$ cat config.mk
export PLATFORM = asap7
export DESIGN_NAME = lsu_mem_ctrl
export DESIGN_NICKNAME = d
export VERILOG_FILES = /design/src/rtl/lsu_mem_ctrl.sv
export SDC_FILE = /design/constraint.sdc
export NUM_CORES = 1
export LEC_CHECK = 0
export ABC_AREA = 1
export BUFFER_PORTS_ARGS = -buffer_cell BUFx2_ASAP7_75t_R
export CORE_ASPECT_RATIO = 0.9
export CORE_UTILIZATION = 59
export CORNER = BC
export CTS_CLUSTER_DIAMETER = 15
export DETAILED_ROUTE_END_ITERATION = 10
export PLACE_DENSITY = 0.95
export SLEW_MARGIN = 5
export SYNTH_ARGS = -nofsm -noshare
export SYNTH_HDL_FRONTEND = slang
export SYNTH_SLANG_ARGS = --single-unit
$ cat constraint.sdc
# times in ps, capacitances in fF
create_clock -name clk -period 440 [get_ports clk]
set_input_delay 88 -clock clk [delete_from_list [all_inputs] [get_ports clk]]
set_output_delay 88 -clock clk [all_outputs]
set_load 1 [all_outputs]
$ cat src/rtl/lsu_mem_ctrl.sv
// rtl/lsu_mem_ctrl.sv - multi-cycle load/store unit with req/gnt/rvalid memory handshake
// Optional feature macro: LSU_MISALIGN_TRAP_EN (misaligned H/W accesses fault instead of aligning down)
module lsu_mem_ctrl #(
  parameter int TIMEOUT = 16
) (
  input  logic        clk,
  input  logic        rst_n,
  input  logic        ld_en,
  input  logic        st_en,
  input  logic [2:0]  funct3,
  input  logic [31:0] alu_out,
  input  logic [31:0] wdata,
  output logic [31:0] dataR,
  output logic        stall,
  output logic        fault,
  output logic        bus_err,
  output logic        mem_req,
  input  logic        mem_gnt,
  output logic        mem_we,
  output logic [3:0]  mem_be,
  output logic [31:0] mem_addr,
  output logic [31:0] mem_wdata,
  input  logic        mem_rvalid,
  input  logic [31:0] mem_rdata
);

  localparam logic [1:0] S_IDLE = 2'd0;
  localparam logic [1:0] S_REQ  = 2'd1;
  localparam logic [1:0] S_WAIT = 2'd2;
  localparam logic [1:0] S_DONE = 2'd3;

  // Counter only needs to reach TIMEOUT-1.
  localparam int CW = (TIMEOUT < 2) ? 1 : $clog2(TIMEOUT);

  logic [1:0]    state;
  logic [31:0]   addr_q;
  logic [2:0]    f3_q;
  logic [31:0]   wdata_q;
  logic          ld_q;
  logic [CW-1:0] cnt;

  logic          access;
  logic          is_store;
  logic          f3_bad;
  logic          misalign;
  logic          illegal;
  logic          go;
  logic [31:0]   addr_aligned;
  logic [31:0]   lane;
  logic [31:0]   ld_ext;
  logic [3:0]    be_q;
  logic [31:0]   wrep_q;
  logic          timeout_hit;

  // Request decode: legality check and address alignment of the incoming access.
  always_comb begin
    access   = ld_en | st_en;
    is_store = st_en & ~ld_en;
    f3_bad   = (funct3 == 3'b011) || (funct3[2:1] == 2'b11) || (is_store && funct3[2]);
`ifdef LSU_MISALIGN_TRAP_EN
    misalign = ((funct3[1:0] == 2'b01) && alu_out[0]) ||
               ((funct3[1:0] == 2'b10) && (alu_out[1:0] != 2'b00));
`else
    misalign = 1'b0;
`endif
    illegal = f3_bad | misalign;
    go      = (state == S_IDLE) && access && !illegal;
    case (funct3[1:0])
      2'b01:   addr_aligned = {alu_out[31:1], 1'b0};
      2'b10:   addr_aligned = {alu_out[31:2], 2'b00};
      default: addr_aligned = alu_out;
    endcase
  end

  // Core-facing status: stall while an access is accepted or in flight, fault on refusal.
  always_comb begin
    stall = go || (state == S_REQ) || (state == S_WAIT);
    fault = (state == S_IDLE) && access && illegal;
  end

  // Lane enables, replicated store data and extended load data from the captured access.
  always_comb begin
    case (f3_q[1:0])
      2'b00:   be_q = 4'b0001 << addr_q[1:0];
      2'b01:   be_q = 4'b0011 << addr_q[1:0];
      default: be_q = 4'b1111;
    endcase
    case (f3_q[1:0])
      2'b00:   wrep_q = {4{wdata_q[7:0]}};
      2'b01:   wrep_q = {2{wdata_q[15:0]}};
      default: wrep_q = wdata_q;
    endcase
    lane = mem_rdata >> {addr_q[1:0], 3'b000};
    case (f3_q)
      3'b000:  ld_ext = {{24{lane[7]}}, lane[7:0]};
      3'b001:  ld_ext = {{16{lane[15]}}, lane[15:0]};
      3'b100:  ld_ext = {24'h0, lane[7:0]};
      3'b101:  ld_ext = {16'h0, lane[15:0]};
      default: ld_ext = mem_rdata;
    endcase
    timeout_hit = (cnt == CW'(TIMEOUT - 1));
  end

  // Memory request outputs are only non-zero while the request is presented.
  always_comb begin
    mem_req   = (state == S_REQ);
    mem_we    = mem_req & ~ld_q;
    mem_be    = mem_req ? be_q : 4'b0000;
    mem_addr  = mem_req ? {addr_q[31:2], 2'b00} : 32'h0;
    mem_wdata = mem_req ? wrep_q : 32'h0;
  end

  // Access FSM: capture, request, wait for response or timeout, one-cycle retire.
  always_ff @(posedge clk or negedge rst_n) begin
    if (!rst_n) begin
      state   <= S_IDLE;
      addr_q  <= 32'h0;
      f3_q    <= 3'b000;
      wdata_q <= 32'h0;
      ld_q    <= 1'b0;
      cnt     <= '0;
      dataR   <= 32'h0;
      bus_err <= 1'b0;
    end else begin
      bus_err <= 1'b0;
      case (state)
        S_IDLE: begin
          if (go) begin
            addr_q  <= addr_aligned;
            f3_q    <= funct3;
            wdata_q <= wdata;
            ld_q    <= ld_en;
            state   <= S_REQ;
          end
        end
        S_REQ: begin
          if (mem_gnt) begin
            cnt   <= '0;
            state <= S_WAIT;
          end
        end
        S_WAIT: begin
          if (mem_rvalid) begin
            if (ld_q) dataR <= ld_ext;
            state <= S_DONE;
          end else if (timeout_hit) begin
            dataR   <= 32'h0;
            bus_err <= 1'b1;
            state   <= S_DONE;
          end else begin
            cnt <= cnt + 1'b1;
          end
        end
        default: state <= S_IDLE;
      endcase
    end
  end

endmodule

==> results.txt, run 1 <==
Final setup vio count: 0
Share of layout cells above drive strength 1: 29.9%
Setup TNS Final: 0 ps
Synth cell types: 25
Fmax: 2.62 GHz
Final wirelength: 2.45 mm
Htree depth: 3
Ports: 210
Mapped Cells: 858
Post-synthesis adder-cell area fraction: 0%
Critical Path RT: 352 ps
Synth Cell Area: 106 um2
Die area: 237 um2
Post-route ant nets: 0
Hold_ws: 44.0 ps
Yosys reg bits: 107
PostCTS Resize Cnt: 0
Post-synthesis xor/xnor area fraction: 0.152%
CP cell instances: INVx2 > NAND2x1 > INVx1 > AO21x1 > AO21x1 > AND2x2 > BUFx2
CTS sink count: 107
Overflow after GRT: 0
Asr flop ratio synth: 100%
FF+latch area: 40.6 um2
Final hold violation count: 0
CP Launch Type: register
Maxcap violations: 0
Maximum buffer depth of the clock tree: 2
Hold crit path type: in2reg
Initial Util: 60.7%
Max_slew headroom: 34.8%
Top post-synthesis cells by area: DFFASRHQNx1, AOI21x1, INVx1, NAND2x1, AND2x2
Crit path max fanout: 11
Root Driver: BUFx4
Simple-gate share of the synthesized area: 17.9%
GRT Total Usage: 12.7%
Clk Latency, worst-skew pair: 51 ps
Most frequent cell after synthesis: INVx1
Pre-CTS setup slack: 118 ps
Final Cell Area: 128 um2
Final setup margin: 57.7 ps
Mapped Avg Cell Area: 0.123 um2
Status: finished clean
Cell Pwr Density: 18,700 nW/um2
Arr. time, crit path: 294 ps
RSZ-0062 raised after global routing: no
Layout area overhead: 20.5%
CTS tree: built
Worst Tran Pin Value: 209 ps
First-pass GRT wire length: 3.89 mm
Multi-input gate area: 52.2 um2
Slowest stage delay, CP: 78 ps
Total CTS buffers: 9
Worst setup EP type: output port
Cts hold-fix bufs: 0
Max-slew violations: 0
Pin count of the biggest net entering global routing: 56
Clock transition at path regs: 25 ps
Cell mode on critical path: AO21x1
Synth cell count leaders: INVx1, AOI21x1, DFFASRHQNx1
Placed inst area: 125 um2
Layout filler cell count: 877
Number of synthesis warnings: 1
Top cell type's share of synthesized area: 38.3%
Post-CTS Setup Inserts: 0
Iter 0 DRT Violations: 181
I/O Buffers: 207
Final Net Count: 1,244
Crit path max-delay cell type: DFFASRHQNx1
Tmin final: 382 ps
Core ar.: 174 um2
Cell Rows: 46
Antenna diode count: 0
Die W: 16.1 um
Leakage: 59.9 nW
Largest family of logic cells by synthesized area: compound AO/OA/AOI/OAI gates
Detailed-route via count: 8,278
Post-synth top area cell: DFFASRHQNx1
Crit Path Class: reg2out
Clk_skew: 3.96 ps
Residual DRC: 0
Placer Congestion: 0.591
Vias in the first global route: 7,959
Routed WL per cell: 1.98 um
DP HPWL: 1.91 mm
Peak supply drop: 0.00468 V
Sequential share of the synthesized area: 38.3%
Vias/cell: 6.70
TritonRoute pass-1 iters: 3
Compound-Gate Fraction of Synth Area: 31.3%
Main synth FF type: DFFASRHQNx1
Final Cycle Share: 86.9%
Die height: 14.7 um
==> registers in the layout (all words and copies together) (netlist names) <==
signal	count
state	2
addr_q	32
dataR	32
cnt	4
ld_q	1
wdata_q	32
bus_err	1
f3_q	3
==> stage by stage <==
step / power (mW) / instances / utilization, %
after detailed placement: 2.16 / 1219 / 71.5
after global placement: 2.14 / 1219 / 71.5
after floorplan: 1.88 / 965 / -
final: 2.39 / 1236 / 73.1
after CTS: 2.38 / 1235 / 73.0
after global routing: 2.48 / 1236 / 73.1
==> cells in the final DEF (no fill, tap or decap), types with 5 or more instances in the layout <==
cell type,count
NAND3x1,10
DFFASRHQNx1,107
AOI21x1,167
TIEHIx1,107
BUFx2,207
OA21x2,28
AND2x2,65
AO21x1,60
INVx2,6
NAND2x1,74
BUFx4,9
BUFx3,10
AOI22x1,8
NOR2x1,47
INVx1,178
AND3x1,5
OAI21x1,35
==> report_power, final <==
part	leakage, nW	total, mW	switching (mW)	internal, mW
sequential	12.6	0.727	0.118	0.608
combinational	45.7	1.43	0.842	0.589
clock	1.61	0.229	0.137	0.0912
total	59.9	2.39	1.10	1.29
==> critical path: cells and delay by family (launching register included) <==
kind	cells	cell delay, ps
flip-flops	1	78
AND/OR/NAND/NOR	2	36
buffers and inverters	3	85
AO/OA/AOI/OAI	2	40
==> cells by family (layout without fill, tap and decap cells) <==
family | count (synthesis) | in the layout
other | 2 | 109
buffers and inverters | 243 | 422
AND/OR/NAND/NOR | 205 | 205
flip-flops | 107 | 107
AO/OA/AOI/OAI | 300 | 300
XOR/XNOR | 1 | 1
==> final cells by class <==
type,instances,area share [%]
tie,109,3.74
clock inverter,5,0.903
multi-input combinational,506,40.9
sequential,107,31.8
clock buffer,11,1.09
tap,92,2.10
inverter,186,6.50
timing repair buffer,220,13.0
==> routing by layer <==
| metal | global-route usage, % | wire (um) |
|---|---|---|
| M2 | 27.8 | 741 |
| M3 | 25.1 | 1190 |
| M4 | 5.37 | 393 |
| M5 | 4.27 | 122 |
| M6 | 0 | 0 |
| M7 | 0 | 0 |
==> worst paths after layout <==
path | slack, ps | cells past startpoint | end | startpoint
worst max-delay path | 58 | 7 | mem_wdata[26] | f3_q[0]
worst min-delay path | 44 | 3 | addr_q[6] | alu_out[6]
worst max register to register | 174 | 7 | dataR[17] | addr_q[0]
worst min register to register | 45 | 3 | addr_q[28] | addr_q[28]
max in group asynchronous | 265 | 2 | addr_q[17] | rst_n
min in group asynchronous | 58 | 1 | addr_q[23] | rst_n
(Power assumes the default switching activity.)
==> run 2: changes to the inputs <==
Settings changed: CORE_UTILIZATION 59 to 50, PLACE_DENSITY 0.95 to 0.89.
Clock period 440 ps to 330 ps, I/O delays scaled along.
==> run 2 against run 1 <==
Flip-flop and latch count unchanged. Register-to-register slack worse by 94 ps. Final area increased by 0.74%. Largest power group unchanged. Sequential power rose by 28%. Largest cell class unchanged. Critical path depth stayed put. Clock power increased by 22%. Power rose by 33%. Critical endpoint unchanged.
==> results.txt, run 2 (synthesized netlist as in run 1, its figures left out) <==
Fmax: 3.21 GHz
CTS tree: built
Clk Latency, worst-skew pair: 51 ps
First-pass GRT wire length: 3.87 mm
M4 Use GR: 4.53%
Iter 0 DRT Violations: 172
Maxcap violations: 0
Pin count of the biggest net entering global routing: 86
Min-Delay Path Depth: 3
Die height: 15.8 um
Most frequent cells in the layout: BUFx2, INVx1, AOI21x1, DFFASRHQNx1, TIEHIx1
Peak supply drop: 0.00662 V
Share of layout cells above drive strength 1: 30.3%
Power share of the clock group: 8.8%
Final hold violation count: 0
Residual DRC: 0
Die W: 17.3 um
Detailed-route via count: 8,254
Worst r2r src: state[1]
Post-route ant nets: 0
Slowest stage delay, CP: 47 ps
P_int: 1.70 mW
Htree depth: 3
Cell Pwr Density: 24,700 nW/um2
Crit Path Class: reg2out
Max-slew violations: 0
Final Cycle Share: 94.4%
Die area: 274 um2
Crit path max fanout: 13
Final setup vio count: 0
Top Usage Layer GRT: M2
GRT Total Usage: 11.0%
DP HPWL: 1.92 mm
Max_slew headroom: 48.4%
GR Layer Usage M2: 24.1%
Initial Util: 51.3%
WL M2: 778 um
Vias/cell: 6.60
Worst Setup SP: f3_q[1]
Leakage: 60.4 nW
Reg power frac: 29.4%
Vias in the first global route: 7,858
DR WL M3: 1.18 mm
Sw power: 1.47 mW
Overflow after GRT: 0
Cell mode on critical path: AO21x1
Antenna diode count: 0
Status: finished clean
CP Launch Type: register
Placed insts: 1,234
Post-CTS Setup Inserts: 0
Crit path max-delay cell type: DFFASRHQNx1
Worst r2r path cells: 8
PostCTS Resize Cnt: 0
CTS sink count: 107
Tmin final: 311 ps
Placer Congestion: 0.607
Ports: 210
Routed WL per cell: 1.98 um
Final Power: 3.17 mW
RSZ-0062 raised after global routing: no
Layout filler cell count: 1,076
Finished Layout Cells: 1,250
Final Net Count: 1,250
Final wirelength: 2.48 mm
Root Driver: BUFx4
Cts hold-fix bufs: 0
Worst setup EP type: output port
Setup TNS Final: 0 ps
Arr. time, crit path: 245 ps
WL M4: 382 um
Clock transition at path regs: 28 ps
Most common cell after layout, fill and taps aside: BUFx2
Final core utilization: 62.3%
I/O Buffers: 207
Clk_skew: 4.03 ps
Cell Rows: 50
Critical path endpoint: mem_wdata[26]
Hold crit path type: in2reg
Critical Path RT: 264 ps
Reg2reg end: cnt[0]
Maximum buffer depth of the clock tree: 2
Grt M3 use: 21.6%
Worst Tran Pin Value: 165 ps
Largest regs: addr_q (32), dataR (32), wdata_q (32)
Core ar.: 206 um2
TritonRoute pass-1 iters: 4
Layout area overhead: 21.4%
Switching part of the total power: 46.5%
CP cell instances: BUFx3 > NAND2x1 > INVx1 > AO21x1 > AO21x1 > AND2x2 > BUFx2
Total CTS buffers: 9
Comb power frac: 61.8%
Reg2reg setup slack: 80 ps
[run 2: changes by cell type in the layout (fill, tap and decap cells not counted), sizes merged]
cell	change
CKINVDC	+1
INV	+1
BUF	+4
[run 2: power by group through the flow]
stage          registers, mW  logic (mW)  clock network [mW]
2_1_floorplan          0.923        1.58                   0
3_3_place_gp           0.942        1.93                   0
3_5_place_dp           0.947        1.95                   0
4_1_cts                0.930        1.96               0.282
5_1_grt                0.942        2.05               0.296
6_report               0.930        1.96               0.280
[run 2: worst min-delay path by stage]
stage / start / endpoint
after floorplan: addr_q[10] / addr_q[10]
after global placement: addr_q[6] / addr_q[6]
after detailed placement: addr_q[23] / addr_q[23]
after CTS: alu_out[20] / addr_q[20]
after global routing: alu_out[24] / addr_q[24]
final: alu_out[20] / addr_q[20]
[run 2: through the flow]
stage	instance area, um2	worst slack, ps	hold slack (ps)
4_1_cts	128	18.9	19.7
3_5_place_dp	126	77.7	45.2
5_1_grt	128	10.8	17.5
2_1_floorplan	110	104	43.8
3_3_place_gp	126	80.4	44.7
6_report	128	18.6	20.6
[run 2: worst max-delay path: cells and delay by family, from the launching register on]
family | cells | cell delay [ps]
flops | 1 | 47
compound gates | 2 | 39
buf+inv | 3 | 73
simple gates | 2 | 33
[run 2: layout make-up]
| cell class | instances | area (um2) | area share [%] |
|---|---|---|---|
| repair buffers | 226 | 17.3 | 13.5 |
| clock buffers | 9 | 0.919 | 0.715 |
| well taps | 100 | 2.92 | 2.27 |
| inverters | 186 | 8.28 | 6.45 |
| clock inverters | 7 | 1.57 | 1.23 |
| flip-flops and latches | 107 | 40.6 | 31.6 |
| multi-input cells | 506 | 52.2 | 40.6 |
| tie cells | 109 | 4.77 | 3.71 |
[run 2: per-layer routing]
metal | vias to the layer above | part of all wire (%)
M1 | 3122 | -
M2 | 4366 | 31
M3 | 642 | 48
M4 | 124 | 15
M5 | 0 | 5.5
M6 | 0 | 0
M7 | - | 0
